[config.mk]
export PLATFORM = ihp-sg13g2
export DESIGN_NAME = cordic_arbiter_flat
export DESIGN_NICKNAME = d
export VERILOG_FILES = /design/src/rtl/cordic_arbiter_if.sv /design/src/rtl/cordic_arbiter.sv /design/src/flat_wrapper.sv
export SDC_FILE = /design/constraint.sdc
export NUM_CORES = 1
export LEC_CHECK = 0
export ABC_AREA = 1
export BUFFER_PORTS_ARGS = -buffer_cell sg13g2_buf_4
export CAP_MARGIN = 20
export CORE_UTILIZATION = 40
export CTS_BUF_LIST = sg13g2_buf_16
export CTS_CLUSTER_DIAMETER = 80
export DETAILED_ROUTE_END_ITERATION = 8
export PLACE_DENSITY = 0.7
export SYNTH_ARGS = -nofsm -noshare
export SYNTH_HDL_FRONTEND = slang
export SYNTH_SLANG_ARGS = --single-unit
[constraint.sdc]
create_clock -name i_clk -period 3.5 [get_ports i_clk]
set_input_delay 0 -clock i_clk [delete_from_list [all_inputs] [get_ports i_clk]]
set_output_delay 0 -clock i_clk [all_outputs]
set_load 0.03 [all_outputs]
[src/rtl/cordic_arbiter_if.sv]
// cordic_arbiter_if
//   Bundles the requester, CORDIC-core and response signals of cordic_arbiter.
//   slave  : the arbiter's view (requests/core results in, grants/issue/results out)
//   master : the surrounding datapath's view (requesters, core and result sinks)
//   req_*      : per-requester packed valid/lock/mode/operands, requester i at slot i
//   cordic_*   : registered issue to the core and the core's result return
//   rsp_*      : registered one-hot result strobe plus shared result bus
//   busy       : lock held or any operation in flight
//   tag_err    : sticky core-valid vs tag-pipe disagreement
interface cordic_arbiter_if #(
    parameter int NUM_REQ      = 4,
    parameter int CORDIC_WIDTH = 22,
    parameter int ANGLE_WIDTH  = 16
);
    logic [NUM_REQ-1:0]              req_valid;
    logic [NUM_REQ-1:0]              req_ready;
    logic [NUM_REQ-1:0]              req_lock;
    logic [NUM_REQ-1:0]              req_mode;
    logic [NUM_REQ*CORDIC_WIDTH-1:0] req_x;
    logic [NUM_REQ*CORDIC_WIDTH-1:0] req_y;
    logic [NUM_REQ*ANGLE_WIDTH-1:0]  req_angle;

    logic                            cordic_in_valid;
    logic                            cordic_mode;
    logic [CORDIC_WIDTH-1:0]         cordic_x;
    logic [CORDIC_WIDTH-1:0]         cordic_y;
    logic [ANGLE_WIDTH-1:0]          cordic_angle;
    logic                            cordic_out_valid;
    logic [CORDIC_WIDTH-1:0]         cordic_x_out;
    logic [CORDIC_WIDTH-1:0]         cordic_y_out;
    logic [ANGLE_WIDTH-1:0]          cordic_angle_out;

    logic [NUM_REQ-1:0]              rsp_valid;
    logic [CORDIC_WIDTH-1:0]         rsp_x;
    logic [CORDIC_WIDTH-1:0]         rsp_y;
    logic [ANGLE_WIDTH-1:0]          rsp_angle;
    logic                            busy;
    logic                            tag_err;

    modport slave (
        input  req_valid, req_lock, req_mode, req_x, req_y, req_angle,
        input  cordic_out_valid, cordic_x_out, cordic_y_out, cordic_angle_out,
        output req_ready,
        output cordic_in_valid, cordic_mode, cordic_x, cordic_y, cordic_angle,
        output rsp_valid, rsp_x, rsp_y, rsp_angle, busy, tag_err
    );

    modport master (
        output req_valid, req_lock, req_mode, req_x, req_y, req_angle,
        output cordic_out_valid, cordic_x_out, cordic_y_out, cordic_angle_out,
        input  req_ready,
        input  cordic_in_valid, cordic_mode, cordic_x, cordic_y, cordic_angle,
        input  rsp_valid, rsp_x, rsp_y, rsp_angle, busy, tag_err
    );
endinterface

[src/rtl/cordic_arbiter.sv]
// cordic_arbiter
//   Shares one fully pipelined CORDIC core among NUM_REQ requesters.
//   Round-robin grant with an optional per-beat lock that holds the core for a
//   burst; every issued op carries its requester id down a tag pipe matched to
//   the core latency so the result is routed back to its originator.
//   i_clk  : clock, rising edge
//   i_rst  : asynchronous active-high reset
//   io_bus : cordic_arbiter_if.slave (requests, core issue/return, responses,
//            busy, tag_err)
module cordic_arbiter #(
    parameter int NUM_REQ       = 4,
    parameter int CORDIC_WIDTH  = 22,
    parameter int ANGLE_WIDTH   = 16,
    parameter int CORDIC_STAGES = 16
) (
    input  logic              i_clk,
    input  logic              i_rst,
    cordic_arbiter_if.slave   io_bus
);
    localparam int IDW = $clog2(NUM_REQ);

    typedef enum logic {
        S_IDLE,
        S_LOCKED
    } state_t;

    state_t                    r_state;
    state_t                    w_state_nxt;
    logic [IDW-1:0]            r_rr_ptr;
    logic [IDW-1:0]            r_owner;
    logic [IDW-1:0]            w_grant_id;
    logic                      w_found;
    logic                      w_xfer;
    logic [NUM_REQ-1:0]        w_ready;
    int unsigned               w_idx;

    logic                      w_sel_mode;
    logic [CORDIC_WIDTH-1:0]   w_sel_x;
    logic [CORDIC_WIDTH-1:0]   w_sel_y;
    logic [ANGLE_WIDTH-1:0]    w_sel_angle;

    logic                      r_in_valid;
    logic                      r_mode;
    logic [CORDIC_WIDTH-1:0]   r_x;
    logic [CORDIC_WIDTH-1:0]   r_y;
    logic [ANGLE_WIDTH-1:0]    r_angle;
    logic [IDW-1:0]            r_issue_id;

    logic [CORDIC_STAGES-1:0]  r_tag_v;
    logic [IDW-1:0]            r_tag_id [CORDIC_STAGES];
    logic                      w_head_v;
    logic [IDW-1:0]            w_head_id;
    logic                      w_tag_mis;
    logic                      w_accept;

    logic [NUM_REQ-1:0]        r_rsp_valid;
    logic [CORDIC_WIDTH-1:0]   r_rsp_x;
    logic [CORDIC_WIDTH-1:0]   r_rsp_y;
    logic [ANGLE_WIDTH-1:0]    r_rsp_angle;
    logic                      r_tag_err;

    // Grant selection and next state. In IDLE the search starts one past the
    // last granted requester; in LOCKED only the owner can be accepted.
    always_comb begin
        w_state_nxt = r_state;
        w_found     = 1'b0;
        w_grant_id  = '0;
        w_idx       = 0;
        case (r_state)
            S_IDLE: begin
                for (int unsigned k = 0; k < NUM_REQ; k++) begin
                    w_idx = 32'(r_rr_ptr) + 1 + k;
                    if (w_idx >= NUM_REQ) begin
                        w_idx = w_idx - NUM_REQ;
                    end
                    if (!w_found && io_bus.req_valid[IDW'(w_idx)]) begin
                        w_found    = 1'b1;
                        w_grant_id = IDW'(w_idx);
                    end
                end
                if (w_found && io_bus.req_lock[w_grant_id]) begin
                    w_state_nxt = S_LOCKED;
                end
            end
            S_LOCKED: begin
                w_grant_id = r_owner;
                w_found    = io_bus.req_valid[r_owner];
                if (w_found && !io_bus.req_lock[r_owner]) begin
                    w_state_nxt = S_IDLE;
                end
            end
            default: w_state_nxt = S_IDLE;
        endcase
        // Ready must stay low for the whole time reset is asserted.
        w_xfer  = w_found && !i_rst;
        w_ready = w_xfer ? (NUM_REQ'(1) << w_grant_id) : '0;
    end

    always_comb begin
        w_sel_mode  = 1'b0;
        w_sel_x     = '0;
        w_sel_y     = '0;
        w_sel_angle = '0;
        for (int unsigned i = 0; i < NUM_REQ; i++) begin
            if (IDW'(i) == w_grant_id) begin
                w_sel_mode  = io_bus.req_mode[IDW'(i)];
                w_sel_x     = io_bus.req_x[i*CORDIC_WIDTH +: CORDIC_WIDTH];
                w_sel_y     = io_bus.req_y[i*CORDIC_WIDTH +: CORDIC_WIDTH];
                w_sel_angle = io_bus.req_angle[i*ANGLE_WIDTH +: ANGLE_WIDTH];
            end
        end
    end

    always_ff @(posedge i_clk or posedge i_rst) begin
        if (i_rst) begin
            r_state    <= S_IDLE;
            r_rr_ptr   <= IDW'(NUM_REQ - 1);
            r_owner    <= '0;
            r_in_valid <= 1'b0;
            r_mode     <= 1'b0;
            r_x        <= '0;
            r_y        <= '0;
            r_angle    <= '0;
            r_issue_id <= '0;
        end else begin
            r_state    <= w_state_nxt;
            r_in_valid <= w_xfer;
            if (w_xfer) begin
                r_rr_ptr   <= w_grant_id;
                r_mode     <= w_sel_mode;
                r_x        <= w_sel_x;
                r_y        <= w_sel_y;
                r_angle    <= w_sel_angle;
                r_issue_id <= w_grant_id;
            end
            if (w_state_nxt == S_LOCKED) begin
                r_owner <= w_grant_id;
            end
        end
    end

    // The tag pipe is fed from the issue register, so the head lines up with
    // the core output CORDIC_STAGES cycles after cordic_in_valid.
    always_ff @(posedge i_clk or posedge i_rst) begin
        if (i_rst) begin
            r_tag_v <= '0;
            for (int unsigned i = 0; i < CORDIC_STAGES; i++) begin
                r_tag_id[i] <= '0;
            end
        end else begin
            r_tag_v     <= {r_tag_v[CORDIC_STAGES-2:0], r_in_valid};
            r_tag_id[0] <= r_issue_id;
            for (int unsigned i = 1; i < CORDIC_STAGES; i++) begin
                r_tag_id[i] <= r_tag_id[i-1];
            end
        end
    end

    assign w_head_v  = r_tag_v[CORDIC_STAGES-1];
    assign w_head_id = r_tag_id[CORDIC_STAGES-1];
    assign w_tag_mis = io_bus.cordic_out_valid != w_head_v;
    assign w_accept  = io_bus.cordic_out_valid && !w_tag_mis;

    always_ff @(posedge i_clk or posedge i_rst) begin
        if (i_rst) begin
            r_rsp_valid <= '0;
            r_rsp_x     <= '0;
            r_rsp_y     <= '0;
            r_rsp_angle <= '0;
            r_tag_err   <= 1'b0;
        end else begin
            if (w_tag_mis) begin
                r_tag_err <= 1'b1;
            end
            r_rsp_valid <= w_accept ? (NUM_REQ'(1) << w_head_id) : '0;
            if (w_accept) begin
                r_rsp_x     <= io_bus.cordic_x_out;
                r_rsp_y     <= io_bus.cordic_y_out;
                r_rsp_angle <= io_bus.cordic_angle_out;
            end
        end
    end

    assign io_bus.req_ready       = w_ready;
    assign io_bus.cordic_in_valid = r_in_valid;
    assign io_bus.cordic_mode     = r_mode;
    assign io_bus.cordic_x        = r_x;
    assign io_bus.cordic_y        = r_y;
    assign io_bus.cordic_angle    = r_angle;
    assign io_bus.rsp_valid       = r_rsp_valid;
    assign io_bus.rsp_x           = r_rsp_x;
    assign io_bus.rsp_y           = r_rsp_y;
    assign io_bus.rsp_angle       = r_rsp_angle;
    assign io_bus.tag_err         = r_tag_err;
    assign io_bus.busy            = (r_state == S_LOCKED) | (|r_tag_v) | r_in_valid
                                  | (|r_rsp_valid);
endmodule

[src/flat_wrapper.sv]
// flat-port wrapper written by rule: the top's interface ports become plain ports
module cordic_arbiter_flat 
#(
    parameter int NUM_REQ       = 4,
    parameter int CORDIC_WIDTH  = 22,
    parameter int ANGLE_WIDTH   = 16,
    parameter int CORDIC_STAGES = 16
)
  (i_clk, i_rst, io_bus_req_valid, io_bus_req_lock, io_bus_req_mode, io_bus_req_x, io_bus_req_y, io_bus_req_angle, io_bus_cordic_out_valid, io_bus_cordic_x_out, io_bus_cordic_y_out, io_bus_cordic_angle_out, io_bus_req_ready, io_bus_cordic_in_valid, io_bus_cordic_mode, io_bus_cordic_x, io_bus_cordic_y, io_bus_cordic_angle, io_bus_rsp_valid, io_bus_rsp_x, io_bus_rsp_y, io_bus_rsp_angle, io_bus_busy, io_bus_tag_err);
  cordic_arbiter_if #(.NUM_REQ(NUM_REQ), .CORDIC_WIDTH(CORDIC_WIDTH), .ANGLE_WIDTH(ANGLE_WIDTH)) io_bus_i ();
  input  logic i_clk;
  input  logic i_rst;
  input wire logic [$bits(io_bus_i.req_valid)-1:0] io_bus_req_valid;
  input wire logic [$bits(io_bus_i.req_lock)-1:0] io_bus_req_lock;
  input wire logic [$bits(io_bus_i.req_mode)-1:0] io_bus_req_mode;
  input wire logic [$bits(io_bus_i.req_x)-1:0] io_bus_req_x;
  input wire logic [$bits(io_bus_i.req_y)-1:0] io_bus_req_y;
  input wire logic [$bits(io_bus_i.req_angle)-1:0] io_bus_req_angle;
  input wire logic [$bits(io_bus_i.cordic_out_valid)-1:0] io_bus_cordic_out_valid;
  input wire logic [$bits(io_bus_i.cordic_x_out)-1:0] io_bus_cordic_x_out;
  input wire logic [$bits(io_bus_i.cordic_y_out)-1:0] io_bus_cordic_y_out;
  input wire logic [$bits(io_bus_i.cordic_angle_out)-1:0] io_bus_cordic_angle_out;
  output wire logic [$bits(io_bus_i.req_ready)-1:0] io_bus_req_ready;
  output wire logic [$bits(io_bus_i.cordic_in_valid)-1:0] io_bus_cordic_in_valid;
  output wire logic [$bits(io_bus_i.cordic_mode)-1:0] io_bus_cordic_mode;
  output wire logic [$bits(io_bus_i.cordic_x)-1:0] io_bus_cordic_x;
  output wire logic [$bits(io_bus_i.cordic_y)-1:0] io_bus_cordic_y;
  output wire logic [$bits(io_bus_i.cordic_angle)-1:0] io_bus_cordic_angle;
  output wire logic [$bits(io_bus_i.rsp_valid)-1:0] io_bus_rsp_valid;
  output wire logic [$bits(io_bus_i.rsp_x)-1:0] io_bus_rsp_x;
  output wire logic [$bits(io_bus_i.rsp_y)-1:0] io_bus_rsp_y;
  output wire logic [$bits(io_bus_i.rsp_angle)-1:0] io_bus_rsp_angle;
  output wire logic [$bits(io_bus_i.busy)-1:0] io_bus_busy;
  output wire logic [$bits(io_bus_i.tag_err)-1:0] io_bus_tag_err;
  assign io_bus_i.req_valid = io_bus_req_valid;
  assign io_bus_i.req_lock = io_bus_req_lock;
  assign io_bus_i.req_mode = io_bus_req_mode;
  assign io_bus_i.req_x = io_bus_req_x;
  assign io_bus_i.req_y = io_bus_req_y;
  assign io_bus_i.req_angle = io_bus_req_angle;
  assign io_bus_i.cordic_out_valid = io_bus_cordic_out_valid;
  assign io_bus_i.cordic_x_out = io_bus_cordic_x_out;
  assign io_bus_i.cordic_y_out = io_bus_cordic_y_out;
  assign io_bus_i.cordic_angle_out = io_bus_cordic_angle_out;
  assign io_bus_req_ready = io_bus_i.req_ready;
  assign io_bus_cordic_in_valid = io_bus_i.cordic_in_valid;
  assign io_bus_cordic_mode = io_bus_i.cordic_mode;
  assign io_bus_cordic_x = io_bus_i.cordic_x;
  assign io_bus_cordic_y = io_bus_i.cordic_y;
  assign io_bus_cordic_angle = io_bus_i.cordic_angle;
  assign io_bus_rsp_valid = io_bus_i.rsp_valid;
  assign io_bus_rsp_x = io_bus_i.rsp_x;
  assign io_bus_rsp_y = io_bus_i.rsp_y;
  assign io_bus_rsp_angle = io_bus_i.rsp_angle;
  assign io_bus_busy = io_bus_i.busy;
  assign io_bus_tag_err = io_bus_i.tag_err;
  cordic_arbiter #(.NUM_REQ(NUM_REQ), .CORDIC_WIDTH(CORDIC_WIDTH), .ANGLE_WIDTH(ANGLE_WIDTH), .CORDIC_STAGES(CORDIC_STAGES)) u_core (.i_clk(i_clk), .i_rst(i_rst), .io_bus(io_bus_i));
endmodule
==> impl_metrics.csv, run 1 <==
group,metric,value,unit
synth,synth.distinct_cells,29,
synth,synth_area,16400,um2
sta,slew_viol_final,0,
route,detail_route.wl_per_cell,32.7,um
synth,avgSynthCellArea,17.2,um2
run_status,outcome,"finished with violations",
synth,yosys_warnings,1,
grt,metal2_usage,0.291,
job,drv_cap,0,
setup_path,worstSetupStartpoint,"u_core.r_rr_ptr[0]$_DFFE_PP1P_",
floorplan,io_pins,447,
floorplan,die_area,56400,um2
setup_path,cp_max_fo,8,
route,drtIter0Drc,556,
floorplan,die_w,238,um
grt,grt_pass1_vias,9809,
layout,instances_no_fill,1620,
floorplan,start_util,0.405,
sta,fmax,0.323,GHz
sta,setup_viol,0,
layout,num-fill-cells,1803,
clock_tree,clockBufferDepth,3,
min_path,whs_endpoint,"u_core.io_bus.cordic_y[8]$_DFFE_PP0P_",
layout,final_cell_area,27100,um2
setup_path,worstRegToRegCells,20,
clock_tree,cts_setup_buffers,0,
grt,antenna_found_initial,0,
sta,rsz0062_at_grt,"false",
placed_design,dp_worst_setup_slack,1.20,ns
min_path,min_from,"io_bus_req_y[8]",
placed_design,place_area,23000,um2
route,drc,0,
floorplan,fp-row-count,53,
floorplan,dieHeight,238,um
min_path,hold_path_class,"input pin to register",
clock_tree,h-tree-depth,5,
layout,regArea,8920,um2
grt,grt_max_degree,17,
grt,groute.usage.overall,0.122,
clock_tree,cts_tree,"done",
synth,ys_ff_latch,182,
grt,grt.busiest_layer,"Metal2",
layout,final_util,0.668,
sta,fin_worst_hold_slack,0.0182,ns
route,viasPerCell,5.64,
layout,diodes,0,
layout,final_common_cell,"buf_4",
grt,grt_use_metal4,0.00201,
clock_tree,clk_latency,0.29,ns
synth,syn_nets,1270,
sta,layout_setup_ws,0.401,ns
setup_path,r2r_end,"u_core.io_bus.cordic_y[12]$_DFFE_PP0P_",
setup_path,cp-start-kind,"register",
clock_tree,cts_buffers,49,
route,wirelength,52900,um
sta,relSlewSlack,0.845,
power,total_power,12.7,mW
sta,worstMarginPinSlew,0.388,ns
sta,tns,0,ns
synth,synth-seq-area-share,0.543,
clock_tree,cts-root-buf,"buf_16",
sta,fin_crit_sh,0.885,
run_status,violations,"max-fanout violations",
grt,use_metal3,0.201,
grt,grt_overflow_total,0,
route,vias,9129,
setup_path,critPathCaptureType,"register",
setup_path,regToRegStartpoint,"u_core.r_rr_ptr[0]$_DFFE_PP1P_",
clock_tree,path_clk_slew,0.02,ns
sta,drv_fanout,1,
layout,multi_input_area,6630,um2
clock_tree,hold_buffers,112,
placed_design,io_buffers,446,
power,vdd_drop_max,10500,uV
min_path,whs_path_depth,4,
clock_tree,cts_sinks,182,
power,p_per_area,469,nW/um2
layout,final_cell_mix,"446 x buf_4, 183 x nand3_1, 182 x dfrbpq_1, 114 x nand2_1, 114 x buf_1",
placed_design,dp_cells,1449,
sta,hold_violations,0,
setup_path,cp_data_required_time,3.66,ns
floorplan,fp.coreArea,40500,um2
route,drt.antenna.violating_nets,0,
sta,fin_skew,0.00781,ns
layout,num-nets-final,1927,
setup_path,arrival,3.26,ns
layout,syn_to_final_growth,64.9,%
layout,final_layout_size_suffix_gt1_frac,0.344,
placed_design,gp_congestion,0.621,
synth,syn_inst,955,
power,p_leak,1150,nW
placed_design,dp_hpwl,39500,um
grt,grt_pass1_wl,76500,um
sta,period_needed,3.10,ns
clock_tree,cts_resized,0,
setup_path,r2r_setup_slack,0.40,ns
route,drtPass1Iterations,4,
floorplan,nWellTaps,0,
setup_path,path_class,"register to register",
## final cells by class
| cell class | count | share of cell area |
|---|---|---|
| inverter | 16 | 0.00396 |
| multi-input combinational | 691 | 0.245 |
| clock inverter | 10 | 0.00201 |
| timing repair buffer | 672 | 0.337 |
| clock buffer | 49 | 0.0821 |
| sequential | 182 | 0.330 |
## flip-flops by register name, indices dropped and copies added (netlist names), 2 cells and up
| register | count |
|---|---|
| u_core.io_bus.rsp_x | 22 |
| u_core.io_bus.cordic_angle | 16 |
| u_core.r_issue_id | 2 |
| u_core.io_bus.cordic_y | 22 |
| u_core.r_tag_v | 16 |
| u_core.io_bus.cordic_x | 22 |
| u_core.r_rr_ptr | 2 |
| u_core.r_owner | 2 |
| u_core.io_bus.rsp_y | 22 |
| u_core.w_head_id | 2 |
| u_core.io_bus.rsp_angle | 16 |
| u_core.r_tag_id | 30 |
| u_core.io_bus.rsp_valid | 4 |
## cell usage after synthesis, drive strengths merged
library cell	count	area share
a21oi	39	0.022
a21o	5	0.0039
mux2	60	0.066
nand3b	1	0.00077
a22oi	1	0.00066
buf	66	0.046
xor2	1	0.00088
dfrbpq	182	0.54
nor3	16	0.0088
nor2	121	0.059
nor4	5	0.0033
inv	16	0.0065
nand4	3	0.0020
nand3	183	0.10
nand2b	21	0.012
nor2b	100	0.059
nand2	133	0.063
xnor2	2	0.0018
## metal layers
| layer | wire (um) | vias to the layer above |
|---|---|---|
| Metal1 | - | 4649 |
| Metal2 | 26700 | 4278 |
| Metal4 | 1260 | 0 |
| Metal5 | 0 | - |
| Metal3 | 25000 | 202 |
## power breakdown
part	total [mW]	switching, mW	internal, mW
Sequential	4.59	0.366	4.22
Combinational	5.26	3.02	2.23
Clock	2.85	0.808	2.04
## kinds of logic (layout without fill, tap and decap cells)
group,count (synthesis),in the layout,synth area share
xor+xnor,3,3,0.00265
compound gates,45,45,0.0261
simple gates,583,583,0.309
flops,182,182,0.543
mux,60,60,0.0663
buf+inv,82,747,0.0530
## worst max-delay path, cell delays in order (launching register included)
cell	delay (ns)
dfrbpq_1	0.18
buf_1	0.22
inv_8	0.07
nand2_1	0.05
nand2_2	0.06
nor2_2	0.10
nor2_2	0.06
nand2_2	0.03
nand4_1	0.09
nand2_1	0.19
buf_1	0.22
buf_1	0.20
buf_1	0.16
buf_1	0.15
buf_1	0.18
nand3_1	0.11
nand3_1	0.05
dlygate4sd3_1	0.37
nor2b_1	0.04
dlygate4sd3_1	0.38
nor2_1	0.05
## worst max-delay path by stage
stage	cells after the start	slack [ns]	end
after floorplan	1	0.20	u_core.io_bus.cordic_angle[0]$_DFFE_PP0P_
after global placement	16	1.27	u_core.io_bus.cordic_angle[14]$_DFFE_PP0P_
after detailed placement	17	1.20	u_core.io_bus.cordic_y[8]$_DFFE_PP0P_
after CTS	20	0.47	u_core.io_bus.cordic_y[12]$_DFFE_PP0P_
after global routing	20	0.21	u_core.io_bus.cordic_y[12]$_DFFE_PP0P_
final	20	0.40	u_core.io_bus.cordic_y[12]$_DFFE_PP0P_
Note: power is estimated with default switching activity, not from simulation.
==> run 2: changes to the inputs <==
--- a/config.mk
+++ b/config.mk
@@ -5,14 +5,13 @@
 export SDC_FILE = /design/constraint.sdc
 export NUM_CORES = 1
 export LEC_CHECK = 0
-export ABC_AREA = 1
 export BUFFER_PORTS_ARGS = -buffer_cell sg13g2_buf_4
 export CAP_MARGIN = 20
 export CORE_UTILIZATION = 40
 export CTS_BUF_LIST = sg13g2_buf_16
 export CTS_CLUSTER_DIAMETER = 80
 export DETAILED_ROUTE_END_ITERATION = 8
-export PLACE_DENSITY = 0.7
+export PLACE_DENSITY = 0.68
 export SYNTH_ARGS = -nofsm -noshare
 export SYNTH_HDL_FRONTEND = slang
 export SYNTH_SLANG_ARGS = --single-unit
==> impl_metrics.csv, run 2 <==
group,metric,value,unit
setup_path,arrival,2.91,ns
synth,syn_nets,1274,
route,drc,0,
clock_tree,cts_resized,0,
placed_design,io_buffers,446,
setup_path,cp_slowest_cell,"dlygate4sd3_1",
floorplan,start_util,0.409,
floorplan,fp.coreArea,43900,um2
setup_path,path_class,"register to register",
placed_design,dp_worst_setup_slack,1.31,ns
grt,grt_overflow_total,0,
layout,top_register,"u_core.r_tag_id",
synth,synth_commonest_cells,"182 x dfrbpq_1, 155 x mux2_1, 136 x a22oi_1, 70 x inv_1, 63 x a221oi_1",
setup_path,cp-start-kind,"register",
synth,ys_ff_latch,182,
synth,syn_inst,959,
layout,syn_to_final_growth,65.6,%
synth,synth-seq-area-share,0.497,
floorplan,io_pins,447,
layout,largest_register_ffs,30,
grt,grt.busiest_layer,"Metal2",
sta,setup_viol,0,
setup_path,slowest_delay,0.41,ns
route,wl_metal3,27900,um
sta,period_needed,2.74,ns
synth,synth_top_cell_area_share,0.497,
clock_tree,cts_sinks,182,
clock_tree,path_clk_slew,0.02,ns
synth,yosys.area_share.simple,0.0818,
layout,diodes,0,
power,p_leak,1230,nW
layout,final_cell_mix,"446 x buf_4, 187 x dlygate4sd3_1, 182 x dfrbpq_1, 155 x mux2_1, 142 x buf_1",
sta,relSlewSlack,0.846,
power,switchingPower,3.72,mW
synth,yosysMostFrequentCell,"dfrbpq_1",
sta,hold_violations,0,
setup_path,worstPathBufferInverterCount,6,
floorplan,fp-row-count,55,
floorplan,dieHeight,247,um
route,drt.antenna.violating_nets,0,
grt,grt_max_degree,17,
sta,drv_fanout,1,
synth,avgSynthCellArea,18.7,um2
layout,final_common_cell,"buf_4",
clock_tree,clockBufferDepth,3,
route,drtIter0Drc,718,
sta,rsz0062_at_grt,"false",
power,combPwrFrac,0.407,
route,wl_metal2,29200,um
route,detail_route.wl_per_cell,35.0,um
power,clkPwrFrac,0.229,
synth,synth_compound_area_frac,0.179,
sta,fin_worst_hold_slack,0.0156,ns
sta,fin_skew,0.0234,ns
floorplan,nWellTaps,0,
job,drv_cap,0,
placed_design,place_area,24400,um2
power,p_per_area,420,nW/um2
clock_tree,cts-root-buf,"buf_16",
synth,synthMuxAreaShare,0.161,
setup_path,critPathTopFamily,"buffers and inverters",
power,p_int,8.75,mW
sta,slew_viol_final,0,
layout,instances_no_fill,1702,
setup_path,cp_data_required_time,3.67,ns
floorplan,die_area,60900,um2
synth,synth.distinct_cells,35,
placed_design,dp_hpwl,45000,um
grt,grt_use_metal4,0.00799,
synth,synth_area,17900,um2
setup_path,cp_common_cell,"buf_1",
clock_tree,cts_tree,"done",
sta,worstMarginPinSlew,0.386,ns
layout,final_layout_size_suffix_gt1_frac,0.296,
power,pwr-share-seq,0.364,
route,drtPass1Iterations,7,
min_path,hold_path_class,"input pin to register",
clock_tree,cts_buffers,49,
synth,yosys-top-cells-area,"dfrbpq_1 50%, mux2_1 16%, a22oi_1 8.2%, a221oi_1 5.1%, a21oi_1 2.8%",
synth,yosys_warnings,1,
setup_path,r2r_setup_slack,0.76,ns
run_status,outcome,"finished with violations",
placed_design,dp_cells,1456,
layout,final_util,0.677,
grt,grt_pass1_vias,11000,
synth,ys.flop_type,"dfrbpq_1",
grt,groute.usage.overall,0.127,
clock_tree,h-tree-depth,5,
power,vdd_drop_max,7210,uV
layout,final_cell_area,29700,um2
floorplan,die_w,247,um
run_status,violations,"max-fanout violations",
grt,use_metal3,0.208,
sta,fmax,0.366,GHz
placed_design,gp_congestion,0.609,
synth,synth-xor-area-share,0,
setup_path,cp_max_fo,8,
layout,num-fill-cells,1915,
clock_tree,clk_latency,0.30,ns
route,wirelength,59600,um
sta,fin_crit_sh,0.782,
synth,synth_comb_area_leader,"compound AO/OA/AOI/OAI gates",
route,vias,10500,
grt,metal2_usage,0.302,
power,total_power,12.5,mW
route,viasPerCell,6.20,
sta,tns,0,ns
synth,yosys.area.top_type,"dfrbpq_1",
power,sw_frac_of_total,0.298,
grt,antenna_found_initial,0,
setup_path,critPathCaptureType,"register",
route,wl_metal4,2440,um
grt,grt_pass1_wl,87800,um
sta,layout_setup_ws,0.764,ns
setup_path,crit_path_cell_trace,"buf_1, buf_1, mux4_1, and2_1, o21ai_1, buf_1, buf_1, or2_1, a221oi_1, dlygate4sd3_1, a22oi_1, dlygate4sd3_1",
layout,num-nets-final,2009,
run 2: path summary, 6_finish.rpt:
kind                                               start                                endpoint  cells after the start
setup reg to reg           u_core.r_owner[1]$_DFFE_PP0P_   u_core.io_bus.cordic_y[5]$_DFFE_PP0P_                     12
max in group asynchronous                          i_rst             u_core.r_tag_v[2]$_DFF_PP0_                      7
hold reg to reg            u_core.r_tag_id[16]$_DFF_PP0_           u_core.r_tag_id[14]$_DFF_PP0_                      0
hold / removal                          io_bus_req_y[16]  u_core.io_bus.cordic_y[16]$_DFFE_PP0P_                      4
setup / recovery           u_core.r_owner[1]$_DFFE_PP0P_   u_core.io_bus.cordic_y[5]$_DFFE_PP0P_                     12
min in group asynchronous                          i_rst            u_core.r_tag_id[5]$_DFF_PP0_                      2
run 2: per-layer routing:
layer	vias to the layer above	share of wire
Metal5	-	0.0012
Metal4	9	0.041
Metal3	391	0.47
Metal2	4992	0.49
Metal1	5154	-
run 2: worst register-to-register path: stages, from the launching register on:
cell           delay, ns
dfrbpq_1            0.18
buf_1               0.21
buf_1               0.23
mux4_1              0.17
and2_1              0.08
o21ai_1             0.30
buf_1               0.22
buf_1               0.19
or2_1               0.12
a221oi_1            0.03
dlygate4sd3_1       0.41
a22oi_1             0.08
dlygate4sd3_1       0.39
run 2: power by group through the flow:
stage	Clock [mW]	Combinational [mW]	Sequential, mW
CTS	2.85	5.00	4.52
detailed placement	0	4.34	4.52
finish	2.85	5.08	4.54
floorplan	0	2.14	5.08
global placement	0	4.30	4.51
global route	2.97	5.42	4.62
run 2: kinds of logic (layout without fill, tap and decap cells):
kind of cell	count (synthesis)	count (layout)
buffers and inverters	163	906
multiplexers	157	157
flip-flops	182	182
AO/OA/AOI/OAI	286	286
AND/OR/NAND/NOR	171	171
run 2: area by class of cell:
cell class	count	area [um2]	share of cell area
clock buffer	49	2220	0.0748
clock inverter	10	54.4	0.00183
inverter	72	396	0.0133
multi-input combinational	614	7570	0.255
sequential	182	8920	0.300
timing repair buffer	775	10600	0.355
run 2: timing repair:
item / in CTS / in global routing
setup buffers: 0 / 0
hold buffers: 187 / 0
hold endpoints to repair: 123 / 0
